File: src/rtl/cpu_ctrl_seq.sv
// ---------------------------------------------------------------------------
// cpu_ctrl_seq
//   Fetch/decode/execute control sequencer for the simple CPU datapath.
//   Drives the load/inc command pairs of PC, AR, DR, IR, AC, R and Z, the
//   internal bus source select, the ALU operation and a ready-handshaked
//   memory read/write interface.
//
// Parameters
//   OPW        opcode width of the IR opcode field (default 4)
//
// Ports
//   clk        in   rising-edge clock
//   rst        in   synchronous active-high reset
//   ir_op      in   [OPW-1:0] current IR opcode field
//   z          in   Z flag register output (sampled in DECODE only)
//   mem_ready  in   memory completes the pending mem_rd/mem_wr this cycle
//   pc_load, pc_inc, ar_load, dr_load, ir_load,
//   ac_load, ac_inc, r_load, z_load            out  register commands
//   bus_sel    out  [2:0] 0 none, 1 PC, 2 DR, 3 AC, 4 R, 5 MEM
//   alu_op     out  [1:0] 0 pass bus, 1 AC+R, 2 clear
//   mem_rd, mem_wr  out  memory strobes, held until mem_ready
//   halted     out  machine is in HALT
//   illegal    out  sticky illegal-opcode flag
//
// Configuration macro
//   CPU_CTRL_ILLEGAL_TRAP_EN  defined: illegal opcode halts and sets the
//                             sticky illegal flag. Undefined: illegal
//                             opcodes act as NOP and illegal is 0.
// ---------------------------------------------------------------------------
module cpu_ctrl_seq #(
    parameter int OPW = 4
) (
    input  logic           clk,
    input  logic           rst,
    input  logic [OPW-1:0] ir_op,
    input  logic           z,
    input  logic           mem_ready,
    output logic           pc_load,
    output logic           pc_inc,
    output logic           ar_load,
    output logic           dr_load,
    output logic           ir_load,
    output logic           ac_load,
    output logic           ac_inc,
    output logic           r_load,
    output logic           z_load,
    output logic [2:0]     bus_sel,
    output logic [1:0]     alu_op,
    output logic           mem_rd,
    output logic           mem_wr,
    output logic           halted,
    output logic           illegal
);

    localparam logic [OPW-1:0] OP_NOP  = OPW'(0);
    localparam logic [OPW-1:0] OP_LDAC = OPW'(1);
    localparam logic [OPW-1:0] OP_STAC = OPW'(2);
    localparam logic [OPW-1:0] OP_JUMP = OPW'(3);
    localparam logic [OPW-1:0] OP_JMPZ = OPW'(4);
    localparam logic [OPW-1:0] OP_ADD  = OPW'(5);
    localparam logic [OPW-1:0] OP_INC  = OPW'(6);
    localparam logic [OPW-1:0] OP_CLAC = OPW'(7);
    localparam logic [OPW-1:0] OP_HALT = OPW'(8);
    localparam logic [OPW-1:0] OP_MVAC = OPW'(9);

    localparam logic [2:0] BUS_NONE = 3'd0;
    localparam logic [2:0] BUS_PC   = 3'd1;
    localparam logic [2:0] BUS_DR   = 3'd2;
    localparam logic [2:0] BUS_AC   = 3'd3;
    localparam logic [2:0] BUS_R    = 3'd4;
    localparam logic [2:0] BUS_MEM  = 3'd5;

    localparam logic [1:0] ALU_PASS = 2'd0;
    localparam logic [1:0] ALU_ADD  = 2'd1;
    localparam logic [1:0] ALU_CLR  = 2'd2;

    typedef enum logic [3:0] {
        ST_FETCH1 = 4'd0,
        ST_FETCH2 = 4'd1,
        ST_FETCH3 = 4'd2,
        ST_DECODE = 4'd3,
        ST_ADR1   = 4'd4,
        ST_ADR2   = 4'd5,
        ST_LD3    = 4'd6,
        ST_LD4    = 4'd7,
        ST_ST3    = 4'd8,
        ST_JMP2   = 4'd9,
        ST_SKIP   = 4'd10,
        ST_EXADD  = 4'd11,
        ST_EXINC  = 4'd12,
        ST_EXCLR  = 4'd13,
        ST_EXMV   = 4'd14,
        ST_HALT   = 4'd15
    } state_t;

    state_t state_r;
    state_t next_state_s;
    logic   illegal_flag_s;

    // Opcodes above MVAC have no defined behaviour.
    function automatic logic op_is_legal(input logic [OPW-1:0] op);
        return (op <= OP_MVAC);
    endfunction

    // State register; reset restarts execution at FETCH1.
    always_ff @(posedge clk) begin
        if (rst) begin
            state_r <= ST_FETCH1;
        end else begin
            state_r <= next_state_s;
        end
    end

`ifdef CPU_CTRL_ILLEGAL_TRAP_EN
    logic trap_r;

    // Sticky trap flag, set when DECODE meets an undefined opcode.
    always_ff @(posedge clk) begin
        if (rst) begin
            trap_r <= 1'b0;
        end else if ((state_r == ST_DECODE) && !op_is_legal(ir_op)) begin
            trap_r <= 1'b1;
        end else begin
            trap_r <= trap_r;
        end
    end

    assign illegal_flag_s = trap_r;
`else
    assign illegal_flag_s = 1'b0;
`endif

    // Next-state logic; memory states wait in place until mem_ready.
    always_comb begin
        next_state_s = state_r;
        case (state_r)
            ST_FETCH1: next_state_s = ST_FETCH2;
            ST_FETCH2: begin
                if (mem_ready) begin
                    next_state_s = ST_FETCH3;
                end else begin
                    next_state_s = ST_FETCH2;
                end
            end
            ST_FETCH3: next_state_s = ST_DECODE;
            ST_DECODE: begin
                case (ir_op)
                    OP_NOP:  next_state_s = ST_FETCH1;
                    OP_LDAC: next_state_s = ST_ADR1;
                    OP_STAC: next_state_s = ST_ADR1;
                    OP_JUMP: next_state_s = ST_ADR1;
                    OP_JMPZ: begin
                        if (z) begin
                            next_state_s = ST_ADR1;
                        end else begin
                            next_state_s = ST_SKIP;
                        end
                    end
                    OP_ADD:  next_state_s = ST_EXADD;
                    OP_INC:  next_state_s = ST_EXINC;
                    OP_CLAC: next_state_s = ST_EXCLR;
                    OP_HALT: next_state_s = ST_HALT;
                    OP_MVAC: next_state_s = ST_EXMV;
`ifdef CPU_CTRL_ILLEGAL_TRAP_EN
                    default: next_state_s = ST_HALT;
`else
                    default: next_state_s = ST_FETCH1;
`endif
                endcase
            end
            ST_ADR1: begin
                if (!mem_ready) begin
                    next_state_s = ST_ADR1;
                end else if ((ir_op == OP_LDAC) || (ir_op == OP_STAC)) begin
                    next_state_s = ST_ADR2;
                end else begin
                    next_state_s = ST_JMP2;
                end
            end
            ST_ADR2: begin
                if (ir_op == OP_LDAC) begin
                    next_state_s = ST_LD3;
                end else begin
                    next_state_s = ST_ST3;
                end
            end
            ST_LD3: begin
                if (mem_ready) begin
                    next_state_s = ST_LD4;
                end else begin
                    next_state_s = ST_LD3;
                end
            end
            ST_LD4:   next_state_s = ST_FETCH1;
            ST_ST3: begin
                if (mem_ready) begin
                    next_state_s = ST_FETCH1;
                end else begin
                    next_state_s = ST_ST3;
                end
            end
            ST_JMP2:  next_state_s = ST_FETCH1;
            ST_SKIP:  next_state_s = ST_FETCH1;
            ST_EXADD: next_state_s = ST_FETCH1;
            ST_EXINC: next_state_s = ST_FETCH1;
            ST_EXCLR: next_state_s = ST_FETCH1;
            ST_EXMV:  next_state_s = ST_FETCH1;
            ST_HALT:  next_state_s = ST_HALT;
            default:  next_state_s = ST_FETCH1;
        endcase
    end

    // Output decode. Everything is forced low while rst is high so a pending
    // memory strobe drops in the reset cycle itself. The memory-state loads
    // are qualified by mem_ready; the strobes are held during the wait.
    always_comb begin
        pc_load = 1'b0;
        pc_inc  = 1'b0;
        ar_load = 1'b0;
        dr_load = 1'b0;
        ir_load = 1'b0;
        ac_load = 1'b0;
        ac_inc  = 1'b0;
        r_load  = 1'b0;
        z_load  = 1'b0;
        bus_sel = BUS_NONE;
        alu_op  = ALU_PASS;
        mem_rd  = 1'b0;
        mem_wr  = 1'b0;
        halted  = 1'b0;
        illegal = 1'b0;
        if (rst) begin
            illegal = 1'b0;
        end else begin
            illegal = illegal_flag_s;
            case (state_r)
                ST_FETCH1, ST_DECODE: begin
                    bus_sel = BUS_PC;
                    ar_load = 1'b1;
                end
                ST_FETCH2, ST_ADR1: begin
                    mem_rd = 1'b1;
                    if (mem_ready) begin
                        bus_sel = BUS_MEM;
                        dr_load = 1'b1;
                        pc_inc  = 1'b1;
                    end else begin
                        bus_sel = BUS_NONE;
                    end
                end
                ST_FETCH3: begin
                    bus_sel = BUS_DR;
                    ir_load = 1'b1;
                end
                ST_ADR2: begin
                    bus_sel = BUS_DR;
                    ar_load = 1'b1;
                end
                ST_LD3: begin
                    mem_rd = 1'b1;
                    if (mem_ready) begin
                        bus_sel = BUS_MEM;
                        dr_load = 1'b1;
                    end else begin
                        bus_sel = BUS_NONE;
                    end
                end
                ST_LD4: begin
                    bus_sel = BUS_DR;
                    alu_op  = ALU_PASS;
                    ac_load = 1'b1;
                end
                ST_ST3: begin
                    bus_sel = BUS_AC;
                    mem_wr  = 1'b1;
                end
                ST_JMP2: begin
                    bus_sel = BUS_DR;
                    pc_load = 1'b1;
                end
                ST_SKIP: pc_inc = 1'b1;
                ST_EXADD: begin
                    bus_sel = BUS_R;
                    alu_op  = ALU_ADD;
                    ac_load = 1'b1;
                    z_load  = 1'b1;
                end
                ST_EXINC: begin
                    ac_inc = 1'b1;
                    z_load = 1'b1;
                end
                ST_EXCLR: begin
                    alu_op  = ALU_CLR;
                    ac_load = 1'b1;
                    z_load  = 1'b1;
                end
                ST_EXMV: begin
                    bus_sel = BUS_AC;
                    r_load  = 1'b1;
                end
                ST_HALT: halted = 1'b1;
                default: halted = 1'b0;
            endcase
        end
    end

endmodule

File: config.mk
export PLATFORM = ihp-sg13g2
export DESIGN_NAME = cpu_ctrl_seq
export DESIGN_NICKNAME = d
export VERILOG_FILES = /design/src/rtl/cpu_ctrl_seq.sv
export SDC_FILE = /design/constraint.sdc
export NUM_CORES = 1
export LEC_CHECK = 0
export BUFFER_PORTS_ARGS = -buffer_cell sg13g2_buf_2
export CAP_MARGIN = 5
export CORE_AREA = 24 24 87 90
export DETAILED_ROUTE_END_ITERATION = 16
export DIE_AREA = 0 0 111 114
export GPL_TIMING_DRIVEN = 0
export PLACE_DENSITY = 0.52
export SETUP_SLACK_MARGIN = 0.15
export SYNTH_ARGS = -nofsm -noshare
export SYNTH_HDL_FRONTEND = slang
export SYNTH_SLANG_ARGS = --single-unit
File: constraint.sdc
create_clock -name clk -period 0.95 [get_ports clk]
set_input_delay 0.0475 -clock clk [delete_from_list [all_inputs] [get_ports clk]]
set_output_delay 0.0475 -clock clk [all_outputs]
set_load 0.1 [all_outputs]
==> key figures, run 1 <==
Run status
  • Outcome: complete, but fails checks
  • Failing checks: setup timing

Route
  • Drt wl/cell: 24.93 um
  • Routed WL: 5036 um
  • Metal4 WL: 444 um
  • DRT Pass-1 Iters: 4
  • Vias/cell: 5.965
  • Vias: 1205
  • Drt first-iter violations: 108
  • Post-route DRC: 0
  • Metal2 WL: 2625 um
  • Metal3 wire length: 1956 um
  • Antenna viol nets, final: 0

CTS
  • CTS Buf Count: 3
  • CTS max path bufs: 2
  • H-tree levels: 1
  • TritonCTS Sinks: 4
  • Root Driver: buf_2
  • TritonCTS clock tree: built
  • CTS hold repair buffers: 0
  • Clk Latency, worst-skew pair: 140 ps
  • CTS clk-pin slew, worst paths: 30 ps

Setup path
  • Critical Path RT: 900 ps
  • Slowest-stage cell, CP: dfrbpq_2
  • WP data arrival: 1110 ps
  • Crit path max-delay family: buffers and inverters
  • Setup CP Type: flip-flop to primary output
  • Worst-path maximum fanout: 8
  • CP startpoint kind: flip-flop
  • Critical path endpoint category: primary output
  • Sequence of cells on the critical path: buf_8, buf_16, buf_16, buf_2, buf_16, buf_8, nor2_2, nor2b_2, buf_8
  • Worst Path Buf+Inv: 7
  • Critical Path Max Stage Delay: 180 ps

Pwr
  • Net switching power: 296.2 uW
  • Leak: 104.7 nW
  • Combinational share of power: 57.7%
  • Switching Fraction: 35.41%
  • Pwr dens: 298.6 nW/um^2
  • Maximum vdd drop: 4.797 mV
  • Internal Power: 540.2 uW
  • Clock share of power: 12.7%
  • Reg power frac: 29.5%

Timing
  • RSZ-0062 raised after global routing: yes
  • FMAX: 866.5 MHz
  • Max-fanout violation count: 0
  • Hold Vio Cnt, Final: 0
  • Worst slew margin: 92.05%
  • Crit share post-route: 121.5%
  • Final hold slack: 219.6 ps
  • Final Setup Violations: 18
  • Min cycle time layout: 1154 ps
  • Worst Setup Slack, final: -204.0 ps
  • Final Max Tran Viols: 0
  • Setup Skew: 1.999 ps
  • Worst-margin pin slew: 199.5 ps

Die
  • Die W: 111 um
  • Core ar.: 3803 um^2
  • I/O pins: 26
  • Die area: 12650 um^2
  • Starting density of the core: 34.06%
  • Die H: 114 um
  • Tap Cells: 0
  • Row count: 16

Finish
  • Share of post-route cells with drive strength above 1: 46.04%
  • Ant diodes: 0
  • Final #Nets: 212
  • Max reg flops: 4
  • Biggest regs: state_r x4
  • Layout fillers: 162
  • Syn-to-layout area delta: 116.2%
  • Design Area, Final: 2801 um^2
  • Core Util, Final: 73.66%
  • Largest Register: state_r

Placement
  • Post-DP HPWL: 3084 um
  • GP Congestion: 0.5328
  • Placed cell areas: 1725 um^2
  • IO Port Bufs: 24
  • DP Worst Slack: -351.1 ps

Synthesis
  • Mapped Avg Cell Area: 10.80 um^2
  • Sequential element share of the synthesized area: 15.13%
  • Simple-gate portion of the synthesized area: 45.38%
  • Warnings from Yosys: 1
  • Synth top area share: 15.13%
  • Xor/xnor share of the synthesized area: 2.241%
  • Compound-gate portion of the synthesized area: 25.21%
  • Yosys top cell by area: dfrbpq_1
  • Cell area after synthesis: 1295 um^2
  • FF+latch count, synth: 4
  • Top cells by count, synth: 17 x o21ai_1, 14 x nor2_1, 12 x a21oi_1
  • Synth Instances: 120
  • Unique masters post-synth: 32
  • Main synth FF type: dfrbpq_1
  • Largest cells by area after synthesis: dfrbpq_1 15%, o21ai_1 12%, a21oi_1 8.4%
  • Count leader, synth: o21ai_1
  • Multiplexer share of the synthesized area: 0%
  • Main combinational cell family by area after synthesis: simple AND/OR/NAND/NOR gates

Global route
  • Largest net degree at the start of global routing: 9
  • Vias in the first global route: 1059
  • First-pass GRT wire length: 7099 um
  • Tot GR Track Use: 5.004%
  • Antenna violations before repair: 0
  • GRT overflow: 0

Worst hold path
  • Min-delay worst type: primary input to flip-flop

Run
  • Max_cap viols: 0
-- routing by layer --
layer | GRT usage (%) | part of all wire (%)
Metal5 | 0 | 0.20
Metal4 | 0 | 8.8
Metal2 | 13.73 | 52
Metal3 | 7.190 | 39
-- power groups by stage --
stage	registers, mW	logic, mW	clock network, mW
3_5_place_dp	0.249	0.313	0
3_3_place_gp	0.249	0.307	0
6_report	0.247	0.483	0.106
4_1_cts	0.246	0.436	0.109
5_1_grt	0.248	0.510	0.125
2_1_floorplan	0.247	0.244	0
-- kinds of logic after synthesis --
group | count (synthesis)
other | 2
xor gates and xnor gates | 2
AOI/OAI and AO/OA | 34
buffers and inverters | 12
DFF | 4
and+or+nand+nor | 66
-- area by class of cell --
type | count | area [um^2] | share of cell area, %
buffer | 9 | 246.8 | 8.808
clock buffer | 3 | 27.22 | 0.9715
inverter | 3 | 23.59 | 0.8420
multi-input combinational | 102 | 1074 | 38.34
sequential | 4 | 203.2 | 7.254
tie | 5 | 36.29 | 1.295
timing repair buffer | 76 | 1190 | 42.49
-- tightest hold or removal path, delay by kind of cell --
kind | cells | cell delay (ps)
buf+inv | 1 | 90
simple gates | 1 | 40
compound gates | 2 | 130
-- cell usage in the layout (no fill, tap or decap) --
cell type   n
buf_1      33
buf_8      25
buf_2      20
o21ai_1    17
nand2b_1   11
buf_16     10
nor2_2      9
a21oi_1     7
a21oi_2     6
nand2_1     5
nor3_2      5
nor2_1      5
nand2_2     4
nor2b_1     4
nand3_1     4
dfrbpq_2    4
tiehi       4
or2_1       3
nor2b_2     3
or2_2       3
nor3_1      2
or3_1       2
a22oi_1     2
inv_2       1
inv_4       1
a221oi_1    1
nor4_2      1
and2_2      1
xor2_1      1
nand3b_1    1
a21o_1      1
or4_1       1
nand4_1     1
inv_1       1
xnor2_1     1
nor4_1      1
tielo       1
-- final timing paths --
kind / slack [ps] / startpoint / endpoint / cells past startpoint
worst max-delay path: -200 / state_r[1] / ac_inc / 9
worst min-delay path: 220 / ir_op[3] / state_r[2] / 4
worst max register to register: -140 / state_r[3] / state_r[3] / 8
worst min register to register: 490 / state_r[2] / state_r[1] / 4
-- per-stage QoR --
stage	std cells	setup TNS (ps)	total power, mW
floorplan	123	-2257	0.4917
global placement	147	-174.2	0.5566
detailed placement	154	-2531	0.5625
CTS	187	-1048	0.7905
global route	202	-3327	0.8822
finish	202	-2087	0.8365
-- repair_timing --
action                     4_1_cts  5_1_grt
pin swaps                       14       13
gates resized for setup         82       12
setup endpoints to repair       21       21
hold endpoints to repair         0        0
setup buffers                   30       15
Note: power is estimated with default switching activity, not from simulation.
==> run 2: changes to the inputs <==
--- a/config.mk
+++ b/config.mk
@@ -7,11 +7,12 @@
 export LEC_CHECK = 0
 export BUFFER_PORTS_ARGS = -buffer_cell sg13g2_buf_2
 export CAP_MARGIN = 5
-export CORE_AREA = 24 24 87 90
+export CORE_AREA = 20 20 83 86
 export DETAILED_ROUTE_END_ITERATION = 16
-export DIE_AREA = 0 0 111 114
+export DIE_AREA = 0 0 103 106
 export GPL_TIMING_DRIVEN = 0
 export PLACE_DENSITY = 0.52
+export RECOVER_POWER = 100
 export SETUP_SLACK_MARGIN = 0.15
 export SYNTH_ARGS = -nofsm -noshare
 export SYNTH_HDL_FRONTEND = slang
==> key figures, run 2 (synthesized netlist as in run 1, its figures left out) <==
Finish
  • Most frequent cells in the layout: 26 x buf_8, 21 x buf_1, 17 x o21ai_1, 15 x buf_2
  • Biggest regs: state_r x4
  • Final #Nets: 194
  • Syn-to-layout area delta: 101.1%
  • Max reg flops: 4
  • Ant diodes: 0
  • Commonest non-fill, non-tap cell in the layout: buf_8
  • Largest Register: state_r
  • Share of post-route cells with drive strength above 1: 47.28%
  • Layout Cells excl Fill: 184

Run status
  • Outcome: complete, but fails checks
  • Failing checks: setup timing

Run
  • Max_cap viols: 0

Setup path
  • Origin of the worst setup path: state_r[3]
  • Slowest-stage cell, CP: dfrbpq_2
  • Most common cell on crit path: buf_16
  • Critical Path RT: 900 ps
  • Reg-to-reg startpoint: state_r[1]
  • Critical Path Max Stage Delay: 200 ps
  • R2R setup slack: -90 ps
  • Critical path endpoint category: primary output
  • Setup CP Type: flip-flop to primary output
  • Worst r2r path cells: 8
  • Worst-path maximum fanout: 8
  • Sequence of cells on the critical path: buf_8, buf_16, buf_16, buf_16, or2_1, a221oi_1, buf_8
  • Reg2reg end: state_r[3]
  • CP startpoint kind: flip-flop
  • WP data arrival: 1100 ps

CTS
  • TritonCTS Sinks: 4
  • H-tree levels: 1
  • CTS clk-pin slew, worst paths: 30 ps
  • CTS max path bufs: 2
  • Root Driver: buf_2
  • CTS hold repair buffers: 0
  • Clk Latency, worst-skew pair: 140 ps
  • CTS Buf Count: 3
  • TritonCTS clock tree: built

Timing
  • Setup TNS: -1520 ps
  • Crit share post-route: 120.5%
  • Worst-margin pin slew: 213.8 ps
  • Final Setup Violations: 16
  • Setup Skew: 5.664 ps
  • Final hold slack: 170.3 ps
  • Min cycle time layout: 1145 ps
  • FMAX: 873.7 MHz
  • Worst slew margin: 91.47%
  • RSZ-0062 raised after global routing: yes
  • Worst Setup Slack, final: -194.5 ps
  • Hold Vio Cnt, Final: 0
  • Max-fanout violation count: 0
  • Final Max Tran Viols: 0

Route
  • Antenna viol nets, final: 0
  • Vias/cell: 6.158
  • DRT Pass-1 Iters: 4
  • Metal4 WL: 356 um
  • Drt first-iter violations: 118
  • Post-route DRC: 0
  • Drt wl/cell: 26.45 um
  • Routed WL: 4866 um
  • Metal3 wire length: 2022 um
  • Metal2 WL: 2487 um
  • Vias: 1133

Worst hold path
  • Hold Crit Depth: 3
  • Hold path start: rst
  • Destination of the worst hold path: state_r[3]
  • Min-delay worst type: primary input to flip-flop

Die
  • Starting density of the core: 34.33%
  • Tap Cells: 0
  • Row count: 16
  • Core ar.: 3774 um^2
  • Die W: 103 um
  • Die H: 106 um
  • Die area: 10920 um^2
  • I/O pins: 26

Pwr
  • Clock share of power: 13.2%
  • Tot Pwr: 814.4 uW
  • Reg power frac: 30.3%
  • Maximum vdd drop: 1.405 mV
  • Switching Fraction: 35.82%
  • Pwr dens: 312.6 nW/um^2
  • Internal Power: 522.6 uW
  • Leak: 107.3 nW
  • Combinational share of power: 56.6%
  • Net switching power: 291.7 uW

Placement
  • IO Port Bufs: 24
  • GP Congestion: 0.5315
  • Post-DP HPWL: 2997 um
  • DP Worst Slack: -334.0 ps
  • Placed Cells: 154

Global route
  • GRT overflow: 0
  • Largest net degree at the start of global routing: 9
  • Vias in the first global route: 1070
  • Tot GR Track Use: 6.069%
  • First-pass GRT wire length: 7207 um
  • Antenna violations before repair: 0
## run 2: cell count changes in the layout (fill, tap and decap cells not counted), sizes merged
cell	before	now
buf	88	70
## run 2: layout make-up
cell class	count	area [um^2]
multi-input cells	102	1080
fillers	187	1168
tie cells	5	36.29
flip-flops and latches	4	201.4
plain buffers	9	225.0
repair buffers	58	1012
inverters	3	23.59
clock buffers	3	27.22
## run 2: worst max path at each step
| stage | to | slack [ps] |
|---|---|---|
| floorplan | bus_sel[1] | -590 |
| global placement | bus_sel[0] | -60 |
| detailed placement | bus_sel[1] | -330 |
| CTS | bus_sel[1] | -170 |
| global route | bus_sel[0] | -250 |
| finish | bus_sel[1] | -190 |
## run 2: repair_timing
action,CTS,global route
setup buffers,23,4
gates resized for setup,74,11
pin swaps,12,8
setup endpoints to repair,21,21
cloned,0,0
## run 2: layer usage
| layer | global-route usage (%) | share of wire, % | vias up |
|---|---|---|---|
| Metal5 | 0 | 0 | - |
| Metal2 | 16.92 | 51 | 541 |
| Metal3 | 8.624 | 42 | 54 |
| Metal1 | - | - | 538 |
| Metal4 | 0 | 7.3 | 0 |
## run 2: power by group through the flow
| stage | Clock [mW] | Combinational [mW] | Sequential [mW] |
|---|---|---|---|
| global placement | 0 | 0.307 | 0.249 |
| CTS | 0.111 | 0.433 | 0.246 |
| floorplan | 0 | 0.244 | 0.247 |
| global route | 0.121 | 0.487 | 0.247 |
| detailed placement | 0 | 0.313 | 0.249 |
| finish | 0.107 | 0.461 | 0.247 |
## run 2: per-stage QoR
step | cell area, um^2 | utilization [%]
detailed placement | 1725 | 45.72
CTS | 2529 | 67.02
global placement | 1675 | 44.38
finish | 2605 | 69.04
global route | 2605 | 69.04
floorplan | 1457 | -
## run 2: critical path, delay by kind of cell (launching register included)
kind                   cells  cell delay, ps
AO/OA/AOI/OAI              1             180
buffers and inverters      5             460
flip-flops                 1             200
AND/OR/NAND/NOR            1             100
